This design was run with a modified .lib file in place of the original IHP SG13G2 PDK's. Gate delays, capacitances and power were changed (see the excerpt below), so these are not the results of the original IHP SG13G2. The PDK's .lef, .gds and wire RC files are unchanged.

## config.mk

```make
export PLATFORM = ihp-sg13g2
export DESIGN_NAME = seq_divider_flat
export DESIGN_NICKNAME = d
export VERILOG_FILES = /design/src/rtl/seq_divider_if.sv /design/src/rtl/seq_divider.sv /design/src/flat_wrapper.sv
export SDC_FILE = /design/constraint.sdc
export NUM_CORES = 1
export LEC_CHECK = 0
export BUFFER_PORTS_ARGS = -buffer_cell sg13g2_buf_2
export CAP_MARGIN = 20
export CORE_MARGIN = 24
export CORE_UTILIZATION = 40
export CTS_BUF_LIST = sg13g2_buf_8
export DETAILED_ROUTE_END_ITERATION = 8
export GPL_ROUTABILITY_DRIVEN = 0
export LIB_FILES = /design/modified/sg13g2_stdcell_typ_1p20V_25C.lib
export SETUP_SLACK_MARGIN = 0.2
export SYNTH_ARGS = -nofsm -noshare
export SYNTH_HDL_FRONTEND = slang
export SYNTH_SLANG_ARGS = --single-unit
export TNS_END_PERCENT = 5
```

## constraint.sdc

```tcl
create_clock -name clk -period 5.8 [get_ports clk]
set_input_delay 0.29 -clock clk [delete_from_list [all_inputs] [get_ports clk]]
set_output_delay 0.29 -clock clk [all_outputs]
set_load 0.02 [all_outputs]
```

## src/rtl/seq_divider_if.sv

```systemverilog
// Handshake and data bundle between the ALU (master) and seq_divider (slave).
interface seq_divider_if #(
   parameter int unsigned WIDTH = 16
);
   logic             div_start;
   logic [WIDTH-1:0] div_b;
   logic [WIDTH-1:0] div_a;
   logic             div_busy;
   logic             div_done;
   logic [WIDTH-1:0] div_result;
   logic [WIDTH-1:0] div_rem;
   logic             div_dz;

   modport master (
      output div_start, div_b, div_a,
      input  div_busy, div_done, div_result, div_rem, div_dz
   );

   modport slave (
      input  div_start, div_b, div_a,
      output div_busy, div_done, div_result, div_rem, div_dz
   );
endinterface

```

## src/rtl/seq_divider.sv

```systemverilog
// seq_divider: multi-cycle restoring unsigned divider, one quotient bit per clock.
// result = div_b / div_a, remainder = div_b % div_a; divide by zero yields
// quotient all ones and remainder = dividend, with div_dz set.
// Optional macro DIV_ZERO_FAST_EN: a zero divisor completes one edge after the
// start is accepted instead of running all WIDTH iterations.
module seq_divider #(
   parameter int unsigned WIDTH = 16
) (
   input logic         clk,
   input logic         rst_n,
   seq_divider_if.slave dif
);
   localparam int unsigned CW = $clog2(WIDTH + 1);

   typedef enum logic {
      ST_IDLE = 1'b0,
      ST_RUN  = 1'b1
   } state_t;

   state_t           state_q, state_d;
   logic [CW-1:0]    cnt_q, cnt_d;
   logic [WIDTH:0]   prem_q, prem_d;
   // Dividend bits shift out of the top while quotient bits shift in at the bottom.
   logic [WIDTH-1:0] quo_q, quo_d;
   logic [WIDTH-1:0] dvs_q, dvs_d;
   logic             busy_q, busy_d;
   logic             done_q, done_d;
   logic             dz_q, dz_d;
   logic [WIDTH-1:0] res_q, res_d;
   logic [WIDTH-1:0] rmd_q, rmd_d;

   logic [WIDTH:0]   shifted;
   logic [WIDTH:0]   trial;
   logic             qbit;
   logic [WIDTH-1:0] quo_next;
   logic [WIDTH:0]   prem_next;
   logic             fast_zero;

   // quo_q still holds the untouched dividend on the first RUN cycle, so the
   // fast path can report it directly as the remainder.
`ifdef DIV_ZERO_FAST_EN
   assign fast_zero = (dvs_q == '0);
`else
   assign fast_zero = 1'b0;
`endif

   // One restoring step: shift in the next dividend bit, subtract if it fits.
   always_comb begin
      shifted   = {prem_q[WIDTH-1:0], quo_q[WIDTH-1]};
      trial     = shifted - {1'b0, dvs_q};
      qbit      = (shifted >= {1'b0, dvs_q});
      quo_next  = {quo_q[WIDTH-2:0], qbit};
      prem_next = qbit ? trial : shifted;
   end

   // Next-state, working-register and output-register updates.
   always_comb begin
      state_d = state_q;
      cnt_d   = cnt_q;
      prem_d  = prem_q;
      quo_d   = quo_q;
      dvs_d   = dvs_q;
      busy_d  = busy_q;
      done_d  = 1'b0;
      dz_d    = dz_q;
      res_d   = res_q;
      rmd_d   = rmd_q;

      case (state_q)
         ST_IDLE: begin
            if (dif.div_start) begin
               quo_d   = dif.div_b;
               dvs_d   = dif.div_a;
               prem_d  = '0;
               cnt_d   = CW'(WIDTH);
               busy_d  = 1'b1;
               state_d = ST_RUN;
            end
         end
         ST_RUN: begin
            if (fast_zero) begin
               res_d   = '1;
               rmd_d   = quo_q;
               dz_d    = 1'b1;
               done_d  = 1'b1;
               busy_d  = 1'b0;
               cnt_d   = '0;
               state_d = ST_IDLE;
            end else begin
               prem_d = prem_next;
               quo_d  = quo_next;
               cnt_d  = cnt_q - CW'(1);
               if (cnt_q == CW'(1)) begin
                  res_d   = quo_next;
                  rmd_d   = prem_next[WIDTH-1:0];
                  dz_d    = (dvs_q == '0);
                  done_d  = 1'b1;
                  busy_d  = 1'b0;
                  state_d = ST_IDLE;
               end
            end
         end
         default: begin
            state_d = ST_IDLE;
         end
      endcase
   end

   // State and register bank with asynchronous active-low reset.
   always_ff @(posedge clk or negedge rst_n) begin
      if (!rst_n) begin
         state_q <= ST_IDLE;
         cnt_q   <= '0;
         prem_q  <= '0;
         quo_q   <= '0;
         dvs_q   <= '0;
         busy_q  <= 1'b0;
         done_q  <= 1'b0;
         dz_q    <= 1'b0;
         res_q   <= '0;
         rmd_q   <= '0;
      end else begin
         state_q <= state_d;
         cnt_q   <= cnt_d;
         prem_q  <= prem_d;
         quo_q   <= quo_d;
         dvs_q   <= dvs_d;
         busy_q  <= busy_d;
         done_q  <= done_d;
         dz_q    <= dz_d;
         res_q   <= res_d;
         rmd_q   <= rmd_d;
      end
   end

   assign dif.div_busy   = busy_q;
   assign dif.div_done   = done_q;
   assign dif.div_result = res_q;
   assign dif.div_rem    = rmd_q;
   assign dif.div_dz     = dz_q;
endmodule

```

## src/flat_wrapper.sv

```systemverilog
// flat-port wrapper written by rule: the top's interface ports become plain ports
module seq_divider_flat 
#(
   parameter int unsigned WIDTH = 16
)
  (clk, rst_n, dif_div_start, dif_div_b, dif_div_a, dif_div_busy, dif_div_done, dif_div_result, dif_div_rem, dif_div_dz);
  seq_divider_if #(.WIDTH(WIDTH)) dif_i ();
  input logic clk;
  input logic rst_n;
  input wire logic [$bits(dif_i.div_start)-1:0] dif_div_start;
  input wire logic [$bits(dif_i.div_b)-1:0] dif_div_b;
  input wire logic [$bits(dif_i.div_a)-1:0] dif_div_a;
  output wire logic [$bits(dif_i.div_busy)-1:0] dif_div_busy;
  output wire logic [$bits(dif_i.div_done)-1:0] dif_div_done;
  output wire logic [$bits(dif_i.div_result)-1:0] dif_div_result;
  output wire logic [$bits(dif_i.div_rem)-1:0] dif_div_rem;
  output wire logic [$bits(dif_i.div_dz)-1:0] dif_div_dz;
  assign dif_i.div_start = dif_div_start;
  assign dif_i.div_b = dif_div_b;
  assign dif_i.div_a = dif_div_a;
  assign dif_div_busy = dif_i.div_busy;
  assign dif_div_done = dif_i.div_done;
  assign dif_div_result = dif_i.div_result;
  assign dif_div_rem = dif_i.div_rem;
  assign dif_div_dz = dif_i.div_dz;
  seq_divider #(.WIDTH(WIDTH)) u_core (.clk(clk), .rst_n(rst_n), .dif(dif_i));
endmodule
```

## ihp-sg13g2_excerpts/config.mk

```make
# Some lines of ihp-sg13g2/config.mk
# A value set with ?= is a default, which the design's own settings replace.
export DONT_USE_CELLS += \
sg13g2_lgcp_1 \
sg13g2_sighold \
sg13g2_slgcp_1 \
sg13g2_dfrbp_2
export MIN_ROUTING_LAYER    ?= Metal2
export MAX_ROUTING_LAYER    ?= Metal5
```

## ihp-sg13g2_excerpts/tech.lef

```lef
# Some lines of ihp-sg13g2/lef/sg13g2_tech.lef
LAYER Metal1
  TYPE ROUTING ;
  DIRECTION HORIZONTAL ;
  PITCH 0.42 ;
  WIDTH 0.16 ;
END Metal1
LAYER Metal2
  TYPE ROUTING ;
  DIRECTION VERTICAL ;
  PITCH 0.48 ;
  WIDTH 0.20 ;
END Metal2
LAYER Metal3
  TYPE ROUTING ;
  DIRECTION HORIZONTAL ;
  PITCH 0.42 ;
  WIDTH 0.20 ;
END Metal3
LAYER Metal4
  TYPE ROUTING ;
  DIRECTION VERTICAL ;
  PITCH 0.48 ;
  WIDTH 0.20 ;
END Metal4
LAYER Metal5
  TYPE ROUTING ;
  DIRECTION HORIZONTAL ;
  PITCH 0.42 ;
  WIDTH 0.20 ;
END Metal5
# Some lines of ihp-sg13g2/lef/sg13g2_stdcell.lef
SITE CoreSite
  CLASS CORE ;
  SIZE 0.48 BY 3.78 ;
END CoreSite
```

## ihp-sg13g2_excerpts/setRC.tcl

```tcl
# Some lines of ihp-sg13g2/setRC.tcl
# Resistance in kohm and capacitance in pF, per um of wire. Final timing uses extracted values instead.
set_layer_rc -layer Metal2 -resistance 2.53519E-03 -capacitance 1.69121E-04
set_layer_rc -layer Metal3 -resistance 1.54329E-03 -capacitance 1.82832E-04
set_layer_rc -layer Metal4 -resistance 6.31424E-04 -capacitance 1.66454E-04
set_layer_rc -layer Metal5 -resistance 6.84051E-04 -capacitance 8.57431E-05
set_wire_rc -signal -resistance 2.07259E-03 -capacitance 1.73072E-04
set_wire_rc -clock -resistance 2.48603E-03 -capacitance 1.44812E-04
```

## ihp-sg13g2_excerpts/modified/cells.lib

```liberty
/* modified .lib: these are not the original PDK's values */
/* Excerpt of the modified library that the flow read. It holds, for a selection of cell families,
   the type with the most instances after synthesis of the first run. Some cells of the worst setup
   path after layout of the first run are included. Delay tables are given for some arcs of that
   path, cut to the rows and columns near its slews and loads. Of an arc's conditions, only those
   that set its delay on the path are kept. Further tables are examples, with their first few index
   points only. Everything else is left out. */
/* /design/modified/sg13g2_stdcell_typ_1p20V_25C.lib (modified) */
library (sg13g2_stdcell_typ_1p20V_25C) {
  delay_model : table_lookup;
  capacitive_load_unit (1,pf);
  leakage_power_unit : "1pW";
  time_unit : "1ns";
  voltage_unit : "1V";
  nom_voltage : 1.2;
  power_lut_template (POWER_7x7ds1) {
    variable_1 : input_transition_time;
    variable_2 : total_output_net_capacitance;
  }
  lu_table_template (TIMING_DELAY_7x7ds1) {
    variable_1 : input_net_transition;
    variable_2 : total_output_net_capacitance;
  }
  power_lut_template (passive_POWER_7x1ds1) {
    variable_1 : input_transition_time;
  }
  cell (sg13g2_a21oi_1) {
    area : 9.072;
    cell_leakage_power : 214.072;
    pin (Y) {
      direction : "output";
      function : "!((A1*A2)+B1)";
    }
    pin (A1) {
      direction : "input";
      capacitance : 0.00337559;
    }
    pin (A2) {
      direction : "input";
      capacitance : 0.00341543;
    }
    pin (B1) {
      direction : "input";
      capacitance : 0.00322368;
    }
  }
  cell (sg13g2_a221oi_1) {
    area : 14.5152;
    pin (Y) {
      direction : "output";
      function : "!((A1*A2)+(B1*B2)+C1)";
      timing () {
        related_pin : "B2";
        timing_sense : negative_unate;
        timing_type : combinational;
        when : "(A1 * !A2 * B1 * !C1)";
        cell_fall (TIMING_DELAY_7x7ds1) {
          index_1 ("0.3294, 0.6408");
          index_2 ("0.001, 0.0234, 0.039");
          values ( \
            "0.143605, 0.298294, 0.381571", \
            "0.188034, 0.392926, 0.493809" \
          );
        }
      }
    }
    pin (A1) {
      direction : "input";
      capacitance : 0.00332254;
    }
    pin (A2) {
      direction : "input";
      capacitance : 0.00336277;
    }
    pin (B1) {
      direction : "input";
      capacitance : 0.00327547;
    }
    pin (B2) {
      direction : "input";
      capacitance : 0.00338306;
    }
    pin (C1) {
      direction : "input";
      capacitance : 0.00319861;
    }
  }
  cell (sg13g2_and4_1) {
    area : 14.5152;
    cell_leakage_power : 352.429;
    pin (X) {
      direction : "output";
      function : "(A*B*C*D)";
      timing () {
        related_pin : "C";
        timing_sense : positive_unate;
        timing_type : combinational;
        cell_fall (TIMING_DELAY_7x7ds1) {
          index_1 ("0.174, 0.3294");
          index_2 ("0.001, 0.0234, 0.039");
          values ( \
            "0.191036, 0.275144, 0.323949", \
            "0.244971, 0.333321, 0.38229" \
          );
        }
      }
    }
    pin (A) {
      direction : "input";
      capacitance : 0.00239347;
    }
    pin (B) {
      direction : "input";
      capacitance : 0.00252075;
    }
    pin (C) {
      direction : "input";
      capacitance : 0.0025161;
    }
    pin (D) {
      direction : "input";
      capacitance : 0.00252414;
    }
  }
  cell (sg13g2_buf_1) {
    area : 7.2576;
    cell_leakage_power : 153.341;
    pin (X) {
      direction : "output";
      function : "A";
      timing () {
        related_pin : "A";
        timing_sense : positive_unate;
        timing_type : combinational;
        cell_rise (TIMING_DELAY_7x7ds1) {
          index_1 ("0.0186, 0.0966, 0.174");
          index_2 ("0.001, 0.0234, 0.039");
          values ( \
            "0.0372757, 0.0864863, 0.119168", \
            "0.0622307, 0.111921, 0.144656", \
            "0.077841, 0.128084, 0.160757" \
          );
        }
      }
    }
    pin (A) {
      direction : "input";
      capacitance : 0.002535;
    }
  }
  cell (sg13g2_dfrbpq_1) {
    area : 48.9888;
    cell_leakage_power : 1163.98;
    pin (Q) {
      direction : "output";
      function : "IQ";
      timing () {
        related_pin : "CLK";
        timing_sense : non_unate;
        timing_type : rising_edge;
        cell_rise (TIMING_DELAY_7x7ds1) {
          index_1 ("0.0186, 0.0966");
          index_2 ("0.001, 0.0234");
          values ( \
            "0.212584, 0.301316", \
            "0.263681, 0.353195" \
          );
        }
      }
    }
    pin (CLK) {
      direction : "input";
      capacitance : 0.00301895;
      internal_power () {
        rise_power (passive_POWER_7x1ds1) {
          index_1 ("0.0186, 0.0966");
          values ( \
            "0.0115991, 0.0111935" \
          );
        }
      }
    }
    pin (D) {
      direction : "input";
      capacitance : 0.00154739;
    }
    pin (RESET_B) {
      direction : "input";
      capacitance : 0.00554446;
    }
    ff (IQ,IQN) {
      clear : "RESET_B'";
      clocked_on : "CLK";
      next_state : "D";
    }
  }
  cell (sg13g2_inv_1) {
    area : 5.4432;
    cell_leakage_power : 95.7649;
    pin (Y) {
      direction : "output";
      function : "!(A)";
      timing () {
        related_pin : "A";
        timing_sense : negative_unate;
        timing_type : combinational;
        cell_rise (TIMING_DELAY_7x7ds1) {
          index_1 ("0.0186, 0.0966");
          index_2 ("0.001, 0.0234");
          values ( \
            "0.0199478, 0.08235", \
            "0.0386384, 0.123558" \
          );
        }
      }
    }
    pin (A) {
      direction : "input";
      capacitance : 0.00278143;
    }
  }
  cell (sg13g2_mux2_1) {
    area : 18.144;
    cell_leakage_power : 335.021;
    pin (X) {
      direction : "output";
      function : "(!S*A0)+(S*A1)";
      timing () {
        related_pin : "A0";
        timing_sense : positive_unate;
        timing_type : combinational;
        cell_rise (TIMING_DELAY_7x7ds1) {
          index_1 ("0.0186, 0.0966");
          index_2 ("0.001, 0.0234, 0.039");
          values ( \
            "0.06221, 0.117818, 0.152772", \
            "0.0901744, 0.146045, 0.181074" \
          );
        }
      }
      internal_power () {
        related_pin : "S";
        rise_power (POWER_7x7ds1) {
          index_1 ("0.0186, 0.0966, 0.174");
          index_2 ("0.001, 0.0234, 0.039");
          values ( \
            "0.00744295, 0.00775504, 0.00777759", \
            "0.00736805, 0.00766432, 0.00771221", \
            "0.00734247, 0.00758068, 0.00763119" \
          );
        }
      }
    }
    pin (A0) {
      direction : "input";
      capacitance : 0.00311422;
    }
    pin (A1) {
      direction : "input";
      capacitance : 0.00323076;
    }
    pin (S) {
      direction : "input";
      capacitance : 0.00565635;
    }
  }
  cell (sg13g2_nand2_1) {
    area : 7.2576;
    cell_leakage_power : 184.428;
    pin (Y) {
      direction : "output";
      function : "!(A*B)";
    }
    pin (A) {
      direction : "input";
      capacitance : 0.00282821;
    }
    pin (B) {
      direction : "input";
      capacitance : 0.00291856;
    }
  }
  cell (sg13g2_nand2b_2) {
    area : 14.5152;
    pin (Y) {
      direction : "output";
      function : "!(!A_N*B)";
      timing () {
        related_pin : "A_N";
        timing_sense : positive_unate;
        timing_type : combinational;
        cell_rise (TIMING_DELAY_7x7ds1) {
          index_1 ("0.0186, 0.0966");
          index_2 ("0.001, 0.0468");
          values ( \
            "0.0794435, 0.159389", \
            "0.125557, 0.206238" \
          );
        }
      }
    }
    pin (A_N) {
      direction : "input";
      capacitance : 0.00215569;
    }
    pin (B) {
      direction : "input";
      capacitance : 0.00550335;
    }
  }
  cell (sg13g2_nand3_1) {
    area : 9.072;
    pin (Y) {
      direction : "output";
      function : "!(A*B*C)";
      timing () {
        related_pin : "B";
        timing_sense : negative_unate;
        timing_type : combinational;
        cell_fall (TIMING_DELAY_7x7ds1) {
          index_1 ("0.0966, 0.174");
          index_2 ("0.001, 0.0234");
          values ( \
            "0.0927821, 0.260986", \
            "0.112831, 0.297895" \
          );
        }
      }
    }
    pin (A) {
      direction : "input";
      capacitance : 0.00282217;
    }
    pin (B) {
      direction : "input";
      capacitance : 0.0029493;
    }
    pin (C) {
      direction : "input";
      capacitance : 0.00291959;
    }
  }
  cell (sg13g2_nor2b_1) {
    area : 9.072;
    cell_leakage_power : 168.033;
    pin (Y) {
      direction : "output";
      function : "!(A+!B_N)";
    }
    pin (A) {
      direction : "input";
      capacitance : 0.00315736;
    }
    pin (B_N) {
      direction : "input";
      capacitance : 0.0024472;
    }
  }
  cell (sg13g2_nor4_1) {
    area : 10.8864;
    pin (Y) {
      direction : "output";
      function : "!(A+B+C+D)";
      timing () {
        related_pin : "A";
        timing_sense : negative_unate;
        timing_type : combinational;
        cell_rise (TIMING_DELAY_7x7ds1) {
          index_1 ("0.0186, 0.0966");
          index_2 ("0.001, 0.0234, 0.039");
          values ( \
            "0.092696, 0.306082, 0.452776", \
            "0.112929, 0.326938, 0.474004" \
          );
        }
      }
    }
    pin (A) {
      direction : "input";
      capacitance : 0.00322569;
    }
    pin (B) {
      direction : "input";
      capacitance : 0.00324324;
    }
    pin (C) {
      direction : "input";
      capacitance : 0.00321012;
    }
    pin (D) {
      direction : "input";
      capacitance : 0.0030592;
    }
  }
  cell (sg13g2_o21ai_1) {
    area : 9.072;
    cell_leakage_power : 197.558;
    pin (Y) {
      direction : "output";
      function : "!((A1+A2)*B1)";
      timing () {
        related_pin : "A1";
        timing_sense : negative_unate;
        timing_type : combinational;
        cell_rise (TIMING_DELAY_7x7ds1) {
          index_1 ("0.0966, 0.174, 0.3294, 0.6408");
          index_2 ("0.001, 0.0234");
          values ( \
            "0.134441, 0.361005", \
            "0.160576, 0.400109", \
            "0.197654, 0.471675", \
            "0.249657, 0.590837" \
          );
        }
      }
      internal_power () {
        related_pin : "B1";
        rise_power (POWER_7x7ds1) {
          index_1 ("0.0186, 0.0966, 0.174");
          index_2 ("0.001, 0.0234, 0.039");
          values ( \
            "0.00167436, 0.0021821, 0.00217457", \
            "0.00152273, 0.00194875, 0.00198728", \
            "0.00166932, 0.00180573, 0.00194054" \
          );
        }
      }
    }
    pin (A1) {
      direction : "input";
      capacitance : 0.00367499;
    }
    pin (A2) {
      direction : "input";
      capacitance : 0.00364125;
    }
    pin (B1) {
      direction : "input";
      capacitance : 0.0034985;
    }
  }
  cell (sg13g2_or2_1) {
    area : 9.072;
    cell_leakage_power : 132.129;
    pin (X) {
      direction : "output";
      function : "(A+B)";
      timing () {
        related_pin : "A";
        timing_sense : positive_unate;
        timing_type : combinational;
        cell_rise (TIMING_DELAY_7x7ds1) {
          index_1 ("0.0186, 0.0966");
          index_2 ("0.001, 0.0234, 0.039");
          values ( \
            "0.076095, 0.16516, 0.223795", \
            "0.126266, 0.216038, 0.274744" \
          );
        }
      }
    }
    pin (A) {
      direction : "input";
      capacitance : 0.00185156;
    }
    pin (B) {
      direction : "input";
      capacitance : 0.00172284;
    }
  }
  cell (sg13g2_xnor2_1) {
    area : 14.5152;
    cell_leakage_power : 243.459;
    pin (Y) {
      direction : "output";
      function : "!(A^B)";
      timing () {
        related_pin : "A";
        timing_sense : non_unate;
        timing_type : combinational;
        cell_rise (TIMING_DELAY_7x7ds1) {
          index_1 ("0.0186, 0.0966, 0.174");
          index_2 ("0.001, 0.0234, 0.039");
          values ( \
            "0.0625555, 0.214377, 0.317799", \
            "0.0942285, 0.25137, 0.355211", \
            "0.113904, 0.283322, 0.388059" \
          );
        }
      }
    }
    pin (A) {
      direction : "input";
      capacitance : 0.00618397;
    }
    pin (B) {
      direction : "input";
      capacitance : 0.00559714;
    }
  }
}
```

(results with the modified .lib)
# --- The excerpt's cells in the synthesized netlist of the first run ---
synth_cells_by_type:
  columns: ["lib_cell", "n", "total_area_um2"]
  rows:
  - ["dfrbpq_1", 89, 4360.0]
  - ["nand2_1", 59, 428.2]
  - ["o21ai_1", 53, 480.8]
  - ["mux2_1", 47, 852.8]
  - ["nor2b_1", 39, 353.8]
  - ["buf_1", 26, 188.7]
  - ["a21oi_1", 24, 217.7]
  - ["xnor2_1", 17, 246.8]
  - ["inv_1", 17, 92.5]
  - ["nand3_1", 13, 117.9]
  - ["nor4_1", 11, 119.8]
  - ["a221oi_1", 8, 116.1]
  - ["and4_1", 5, 72.6]
  - ["or2_1", 5, 45.4]
  - ["nand2b_2", 2, 29.0]
  - ["types not in the excerpt (20)", 113, 1175.6]
  - ["total", 528, 8897.7]

# --- Cell delays on the worst setup path of the routed design of the first run ---
# Loads are pin plus wire capacitance. Wire resistance can move a delay away from a plain table lookup.
layout_path_start:
  path_kind: "register -> register"
  launch_clock_arrival_ns: 0.1728
layout_path_arcs:
  columns: ["lib_cell", "pins", "edge_in_out", "input_wire_delay_ns", "in_slew_ns", "fanout", "load_pF", "cell_delay_ns"]
  rows:
  - ["dfrbpq_1", "CLK->Q", "rise->rise", 0.0000, 0.0234, 3, 0.0137, 0.2662]
  - ["nand2b_2", "A_N->Y", "rise->rise", 0.0001, 0.0875, 2, 0.0106, 0.1371]
  - ["o21ai_1", "B1->Y", "rise->fall", 0.0000, 0.0506, 2, 0.0080, 0.1001]
  - ["a221oi_1", "A1->Y", "fall->rise", 0.0001, 0.0979, 8, 0.0391, 0.5294]
  - ["a221oi_1", "B2->Y", "rise->fall", 0.0007, 0.5942, 3, 0.0160, 0.3136]
  - ["o21ai_1", "A1->Y", "fall->rise", 0.0002, 0.2231, 2, 0.0128, 0.3041]
  - ["o21ai_1", "A2->Y", "rise->fall", 0.0001, 0.2412, 8, 0.0304, 0.3520]
  - ["and4_1", "C->X", "fall->fall", 0.0004, 0.2839, 1, 0.0071, 0.2529]
  - ["nor4_1", "A->Y", "fall->rise", 0.0001, 0.0559, 1, 0.0045, 0.1354]
  - ["nand3_1", "B->Y", "rise->fall", 0.0000, 0.1110, 1, 0.0033, 0.1139]
layout_capture:
  arrival_ns: 2.6792
  required_ns: 5.7955
  path_slack_ns: 3.1163

(results with the modified .lib)
==> metrics.txt, run 1 <==
Initial DRT Pass Iterations 4; Routed WL per cell approximately 27 um; library cells used by synthesis 35; min Tclk post-route 2.68 ns; placed cell area 9530 sq um; final hold viol count 0; fmax roughly 0.37 GHz; first-pass GRT wire length 26.8 mm; worst-path maximum fanout 8; area grow syn2layout 12.0%; most common cell in the netlist dfrbpq_1; Critical Path Max Stage Delay 0.53 ns; Synth Instances 528; crit end category register; setup tns final 0 ns; max-fanout violation count 1; Synth top area share 0.490; Die ar. around 39000 sq um; CORE AREA 21400 sq um; CTS Sinks 89; final count of negative-setup-slack endpoints 0; Pins Over Slew Limit 0; unrepaired setup endpoints after global routing false; design area 9970 sq um; Arr. time, crit path 2.68 ns; I/O pin total 70; Max-slew headroom 0.763; synthesis-stage register bit count 89; pre-CTS WS 3.10 ns; DR vias/cell ~6.4; vias in the first global route around 4200; Avg Cell Area, Syn 16.9 sq um; ys flop type dfrbpq_1; share of cells above drive strength 1 0.148; GRT Residual Overflow 0; postcts setup bufs 0; pwr dens 314 nW/um^2; Synth area leader dfrbpq_1; Ys Warns 1; Post-Syn Nets 563; clk_skew 0.00540 ns; largest net degree at the start of global routing 17; final net count 660; cell-by-cell trace of the critical path nand2b_2 > o21ai_1 > a221oi_1 > a221oi_1 > o21ai_1 > o21ai_1 > and4_1 > nor4_1 > nand3_1; Worst-Skew Late Latency 0.18 ns; Filler Cells Inserted 1267; final wirelength 17.1 mm; simple-gate area share of the yosys netlist 0.215; clk root buf buf_8; antenna violation net count after detailed routing 0; DR iter-0 viols 173; xor/xnor share of the synthesized area 0.0440; dpl hpwl roughly 13 mm; CTS resizes 0; Setup crit start kind register; ant diodes 0; maxcap violations 0; vias 4033; Max IR drop VDD 4620 uV; Hold WC Path Type input port to register; Req. time, crit path ~5.8 ns; CP top delay family compound AO/OA/AOI/OAI gates; Crit Path Category register to register; initial antenna violation count 0; Die W 197 um; post-synthesis mux area share 0.0958; site row count 38; synthesized area 8900 sq um; Post-Route Utilization 0.466; LEAKAGE 1040 nW; outcome finished with violations; CTS tree built; Slew @ Worst Pin 0.594 ns; violated checks max-fanout violations; Seq/Total Area, Yosys 0.490; most frequent CP cell o21ai_1; DRC 0; Tcrit/Tclk final 0.463; IO buf count 69; main combinational cell family by area after synthesis simple AND/OR/NAND/NOR gates; clock buffer count from CTS 17; Worst Path Buf+Inv 0; Compound-Gate Fraction of Synth Area 0.107; clk slew on worst S/H paths 0.02 ns; Tot GR Track Use 0.0603; Starting Density 0.416; Max clock buf depth 2; hold bufs inserted after CTS 0; synth top area cells dfrbpq_1 49%, mux2_1 9.6%, o21ai_1 5.4%; Slowest cell on crit path a221oi_1; H-tree Lvls 4; setup ws final 3.12 ns; tap cells 0; chip height just under 200 um; top post-synthesis cells by count 89 x dfrbpq_1, 59 x nand2_1, 53 x o21ai_1; final total power 3.13 mW
==> power by group <==
part           internal, mW  switching, mW
clock network         0.191          0.167
registers              1.34          0.181
logic                 0.531          0.715
total                  2.07           1.06
==> metrics by stage <==
step           hold slack (ns)  instances
2_1_floorplan            0.363        528
3_3_place_gp             0.364        606
3_5_place_dp             0.366        606
4_1_cts                  0.268        630
5_1_grt                  0.265        630
6_report                 0.285        630
==> metal layers <==
layer,routed length [um],GRT usage,vias to the layer above,share of wire
Metal1,-,-,2090,-
Metal2,8440,0.144,1851,0.49
Metal3,8150,0.101,90,0.48
Metal4,467,0.000227,2,0.027
Metal5,21,0,-,0.0012
==> state kept, by name (all words and copies together) (netlist names) <==
name                   flops
u_core.dif.div_dz          1
u_core.cnt_q               5
u_core.dif.div_result     16
u_core.prem_q             16
u_core.dif.div_rem        16
u_core.state_q             1
u_core.dvs_q              16
u_core.dif.div_busy        1
u_core.quo_q              16
u_core.dif.div_done        1
==> area by class of cell <==
cell class              instances  area (sq um)  area share
multi-input cells             384          4110       0.412
clock buffers                  17           401      0.0402
repair buffers                114           953      0.0956
inverters                      19           111      0.0111
clock inverters                 7          38.1     0.00382
flip-flops and latches         89          4360       0.437
==> worst register-to-register path: cells and delay by family, from the launching register on <==
| kind | cells | stage delay (ns) |
|---|---|---|
| AO/OA/AOI/OAI | 5 | 1.59 |
| AND/OR/NAND/NOR | 4 | 0.64 |
| flip-flops | 1 | 0.27 |
==> layout by cell type (no fill, tap or decap), drive strengths merged, types with 13 or more instances in the layout <==
master,synthesis,routed
mux2,47,47
nand3,13,13
xnor2,17,17
a21oi,25,25
buf,36,131
nor2,27,27
nor2b,40,40
o21ai,53,53
dfrbpq,89,89
inv,19,26
nand2,59,59
nand2b,20,20
==> worst paths after layout <==
path,end,slack (ns),depth (start not counted),startpoint
max reg2reg,u_core.prem_q[11]$_DFFE_PN0P_,3.12,9,u_core.quo_q[15]$_DFFE_PN0P_
min,u_core.dvs_q[11]$_DFFE_PN0P_,0.29,2,dif_div_a[11]
min reg2reg,u_core.dif.div_result[13]$_DFFE_PN0P_,0.37,1,u_core.dif.div_result[13]$_DFFE_PN0P_
min in group asynchronous,u_core.dif.div_result[4]$_DFFE_PN0P_,0.33,1,rst_n
max in group asynchronous,u_core.quo_q[14]$_DFFE_PN0P_,4.67,5,rst_n
max,u_core.prem_q[11]$_DFFE_PN0P_,3.12,9,u_core.quo_q[15]$_DFFE_PN0P_
==> cell families after synthesis <==
| logic type | Yosys count |
|---|---|
| AO/OA/AOI/OAI | 96 |
| XOR/XNOR | 27 |
| buffers and inverters | 55 |
| flip-flops | 89 |
| multiplexers | 47 |
| AND/OR/NAND/NOR | 214 |
Note: power is estimated with default switching activity, not from simulation.
==> inputs of run 2 (changes only) <==
ABC_AREA = 1   (was not set)
clock period = 2.5 ns   (was 5.8 ns; I/O delays follow)
(results with the modified .lib)
==> run 2 against run 1 <==
Sequential share of layout area up 0.74 points. Routed wire length down 3.4%. Total power up 120%. Highest routed layer is now Metal4. Critical endpoint is now u_core.prem_q[3]$_DFFE_PN0P_. The run still ends with max-fanout violations unresolved.
==> metrics.txt, run 2 <==
most common cell after layout, fill and taps aside nor2_1; hold_sp dif_div_a[0]; fmax 0.492 GHz; I/O pin total 70; site row count 38; Routed WL per cell 23.3 um; Slowest cell on crit path dfrbpq_1; Ys Warns 1; R2R depth 25; antenna violation net count after detailed routing 0; maxcap violations 0; crit end category register; chip height about 190 um; Initial DRT Pass Iterations 4; placed cell area 9360 sq um; vias slightly below 4000; Filler Cells Inserted approximately 1300; Synth Instances 591; final net count between 700 and 800; Arr. time, crit path 2.05 ns; IO buf count 69; Avg Cell Area, Syn 14.6 sq um; most common cell in the netlist nor2_1; Die ar. 37900 sq um; share of cells above drive strength 1 0.202; H-tree Lvls 4; dpl hpwl 13.4 mm; vias in the first global route 4205; max-fanout violation count 1; Worst Path Buf+Inv 3; area grow syn2layout 13.8%; WHS Endpoint u_core.dvs_q[0]$_DFFE_PN0P_; Critical Path Max Stage Delay 0.32 ns; synthesis-stage register bit count just under 90; library cells used by synthesis 25; Setup crit start kind register; largest net degree at the start of global routing 17; final hold viol count 0; CP top delay family simple AND/OR/NAND/NOR gates; Worst-Skew Late Latency about 0.17 ns; number of cells after detailed placement 683; setup slack, reg-to-reg 0.47 ns; ys flop type dfrbpq_1; Die W just under 200 um; DR iter-0 viols 141; Seq/Total Area, Yosys 0.506; CORE AREA roughly 21000 sq um; Tcrit/Tclk final 0.813; Pins Over Slew Limit 0; setup tns final 0 ns; Synth area leader dfrbpq_1; R2R Path End u_core.prem_q[3]$_DFFE_PN0P_; pwr dens ~700 nW/um^2; design area between 9000 and 10000 sq um; Req. time, crit path between 2 and 3 ns; first-pass GRT wire length 26.6 mm; tap cells 0; clock buffer count from CTS 17; Crit. path cell count 25; Synth top area share 0.506; CTS Sinks 89; Metal3 wire length 6.72 mm; initial antenna violation count 0; clk root buf buf_8; most frequent cells in the layout 182 x nor2_1, 89 x dfrbpq_1, 86 x inv_1, 69 x buf_2, 45 x buf_1; violated checks max-fanout violations; CTS tree built; worst-path maximum fanout 8; Max clock buf depth 2; Max-slew headroom 0.918; GRT Residual Overflow 0; outcome finished with violations; worst flop-to-flop path startpoint u_core.prem_q[0]$_DFFE_PN0P_; most frequent CP cell nor2b_2; postcts setup bufs 0; min Tclk post-route 2.03 ns; Max IR drop VDD ~9000 uV; Post-Syn Nets 626; ant diodes 0; clk_skew 0.00750 ns; Hold WC Path Type input port to register; LEAKAGE roughly 1000 nW; DR vias/cell 5.56; DRC 0; synth top area cells dfrbpq_1 51%, nor2_1 15%, inv_1 5.0%; unrepaired setup endpoints after global routing false; final non-filler cell total roughly 710; CTS resizes 0; synthesized area 8610 sq um; top post-synthesis cells by count 182 x nor2_1, 89 x dfrbpq_1, 79 x inv_1; final count of negative-setup-slack endpoints 0; Slew @ Worst Pin 0.205 ns; Tot GR Track Use 0.0596; hold bufs inserted after CTS 0; Crit Path Category register to register; final wirelength 16.5 mm; clk slew on worst S/H paths ~0.020 ns; Metal2 WL approximately 9.5 mm; Starting Density 0.409; Worst Hold Depth 2; Metal4 wire length ~270 um
## run 2: layer usage
metal	global-route usage	vias to the layer above	share of wire
Metal5	0	-	0
Metal3	0.0879	52	0.41
Metal1	-	2137	-
Metal4	0	0	0.016
Metal2	0.158	1745	0.58
## run 2: where the power goes
part           switching [mW]  internal (mW)
registers               0.292           3.06
logic                    1.77          0.967
clock network           0.387          0.444
total                    2.45           4.47
## run 2: cells by family (layout without fill, tap and decap cells)
family,Yosys count,in the layout,synth area share
buffers and inverters,109,225,0.0816
multiplexers,5,5,0.0105
AND/OR/NAND/NOR,326,326,0.321
XOR/XNOR,14,14,0.0236
AO/OA/AOI/OAI,48,48,0.0569
flip-flops,89,89,0.506
## run 2: per-stage QoR
step	util	setup WS (ns)	hold WS, ns	power [mW]
after floorplan	-	0.814	0.247	5.39
after global placement	0.445	0.586	0.300	6.05
after detailed placement	0.445	0.506	0.299	6.12
after CTS	0.466	0.482	0.103	6.98
after global routing	0.466	0.258	0.0931	7.43
final	0.466	0.466	0.121	6.92
## run 2: final cells by class
| class | instances | area, sq um | share of cell area |
|---|---|---|---|
| multi-input combinational | 393 | 3550 | 0.362 |
| clock inverter | 7 | 38.1 | 0.00389 |
| inverter | 87 | 503 | 0.0513 |
| sequential | 89 | 4360 | 0.445 |
| timing repair buffer | 114 | 953 | 0.0972 |
| clock buffer | 17 | 401 | 0.0409 |
## run 2: how the worst max path moves through the flow
stage / end / slack, ns / from
6_report: u_core.prem_q[3]$_DFFE_PN0P_ / 0.47 / u_core.prem_q[0]$_DFFE_PN0P_
5_1_grt: u_core.prem_q[4]$_DFFE_PN0P_ / 0.26 / u_core.quo_q[15]$_DFFE_PN0P_
4_1_cts: u_core.prem_q[3]$_DFFE_PN0P_ / 0.48 / u_core.dvs_q[0]$_DFFE_PN0P_
3_5_place_dp: u_core.prem_q[3]$_DFFE_PN0P_ / 0.51 / u_core.dvs_q[0]$_DFFE_PN0P_
3_3_place_gp: u_core.dif.div_rem[3]$_DFFE_PN0P_ / 0.59 / u_core.dvs_q[0]$_DFFE_PN0P_
2_1_floorplan: u_core.prem_q[13]$_DFFE_PN0P_ / 0.81 / u_core.quo_q[15]$_DFFE_PN0P_
==> inputs of run 3 (changes only) <==
clock period = 1.75 ns   (was 2.5 ns; I/O delays follow)
(results with the modified .lib)
==> run 3 against run 2 <==
The flow finishes with violations (max-fanout violations, negative setup slack). Global-route usage up 0.32 points. Design area is 5.9% higher. Sequential share of layout area fell by 2.4 points. Routed wire length rose by 8.2%. Via count grew 6.2%. Worst setup slack lost 0.66 ns. Critical endpoint is now u_core.prem_q[5]$_DFFE_PN0P_. Highest routed layer unchanged.
==> metrics.txt, run 3 (synthesized netlist as in run 2, its figures left out) <==
max-fanout violation count 1; vias in the first global route ~4300; share of cells above drive strength 1 0.271; final wirelength 17.9 mm; Top Usage Layer GRT Metal2; DRC 0; setup slack, reg-to-reg -0.19 ns; R2R Path End u_core.prem_q[5]$_DFFE_PN0P_; chip height between 150 and 200 um; I/O pin total 70; Arr. time, crit path 1.96 ns; area grow syn2layout 20.6%; Hold WC Path Type input port to register; Critical Path Max Stage Delay 0.28 ns; Slowest cell on crit path dfrbpq_2; Die ar. 37900 sq um; worst flop-to-flop path startpoint u_core.prem_q[0]$_DFFE_PN0P_; worst-path maximum fanout 3; Starting Density 0.409; CTS tree built; site row count 38; outcome finished with violations; WHS Endpoint u_core.dvs_q[2]$_DFFE_PN0P_; antenna violation net count after detailed routing 0; fmax 0.515 GHz; GRT Residual Overflow 0; CP top delay family buffers and inverters; most common cell after layout, fill and taps aside nor2_1; clock buffer count from CTS 17; violated checks max-fanout violations, negative setup slack; CORE AREA about 21000 sq um; Filler Cells Inserted 1265; Die W 195 um; crit end category register; Setup crit start kind register; Worst Path Buf+Inv 15; tap cells 0; CTS Sinks 89; vias 4176; Tcrit/Tclk final 1.11; largest net degree at the start of global routing 17; Pins Over Slew Limit 0; DR vias/cell approximately 5.6; H-tree Lvls 4; ant diodes 0; min Tclk post-route 1.94 ns; hold_sp dif_div_a[2]; Metal4 GRT Util 0.00126; Post-Route Utilization 0.494; Max-slew headroom 0.904; clk slew on worst S/H paths 0.03 ns; DR iter-0 viols 205; most frequent CP cell buf_2; Worst Hold Depth 3; Initial DRT Pass Iterations 4; dpl hpwl 13.4 mm; Tot GR Track Use 0.0628; unrepaired setup endpoints after global routing true; first-pass GRT wire length between 20 and 30 mm; Metal3 global-route usage 0.0895; clk root buf buf_8; Max clock buf depth 2; most frequent cells in the layout 167 x nor2_1, 94 x inv_1, 84 x dfrbpq_1, 83 x buf_2, 61 x buf_1; final hold viol count 0; maxcap violations 0; Crit Path Category register to register; clk_skew 0.00552 ns; GR Metal2 Demand/Resource 0.169; final net count ~770; Slew @ Worst Pin 0.240 ns; Routed WL per cell 23.8 um; Worst-Skew Late Latency about 0.17 ns; initial antenna violation count 0; R2R depth 26; final count of negative-setup-slack endpoints 31; WHS between 0.08 and 0.09 ns; setup ws final -0.193 ns; Req. time, crit path about 1.8 ns; IO buf count 69
## run 3: metrics by stage
step	cells	cell area, sq um	worst slack (ns)	TNS, ns
final	750	10400	-0.193	-1.38
after global routing	750	10400	-0.275	-5.79
after CTS	745	10200	-0.0196	-0.141
after detailed placement	690	9470	-0.0774	-1.18
after global placement	690	9470	0.00853	0
after floorplan	591	8640	0.0866	0
## run 3: worst min-delay path: stages
cell     delay, ns
buf_2         0.04
nor2_1        0.05
a21oi_1       0.03
## run 3: routing by layer
| layer | wire, um | vias up |
|---|---|---|
| Metal1 | - | 2214 |
| Metal2 | 10200 | 1865 |
| Metal3 | 6960 | 97 |
| Metal4 | 664 | 0 |
| Metal5 | 0 | - |
## run 3: layout make-up
type / instances / area, sq um / share of cell area
clock buffer: 17 / 401 / 0.0386
sequential: 89 / 4370 / 0.421
inverter: 87 / 503 / 0.0484
timing repair buffer: 149 / 1300 / 0.126
multi-input combinational: 393 / 3720 / 0.359
clock inverter: 15 / 81.6 / 0.00787
## run 3: worst max path at each step
stage | start | end | slack (ns) | cells past startpoint
floorplan | u_core.quo_q[15]$_DFFE_PN0P_ | u_core.dif.div_rem[12]$_DFFE_PN0P_ | 0.09 | 26
global placement | u_core.prem_q[0]$_DFFE_PN0P_ | u_core.prem_q[4]$_DFFE_PN0P_ | 0.009 | 26
detailed placement | u_core.prem_q[0]$_DFFE_PN0P_ | u_core.dif.div_rem[5]$_DFFE_PN0P_ | -0.08 | 26
CTS | u_core.quo_q[15]$_DFFE_PN0P_ | u_core.prem_q[0]$_DFFE_PN0P_ | -0.02 | 25
global route | u_core.dvs_q[1]$_DFFE_PN0P_ | u_core.prem_q[5]$_DFFE_PN0P_ | -0.28 | 28
finish | u_core.prem_q[0]$_DFFE_PN0P_ | u_core.prem_q[5]$_DFFE_PN0P_ | -0.19 | 26
## run 3: timing repair
action | in CTS | in global routing
hold buffers | 0 | 0
setup buffers | 23 | 5
gates resized for setup | 25 | 28
pin swaps | 12 | 10
setup endpoints to repair | 34 | 34
Power of run 3 is not shown: default switching activity piles up to over one toggle a cycle in this logic, so the estimate is an artifact.
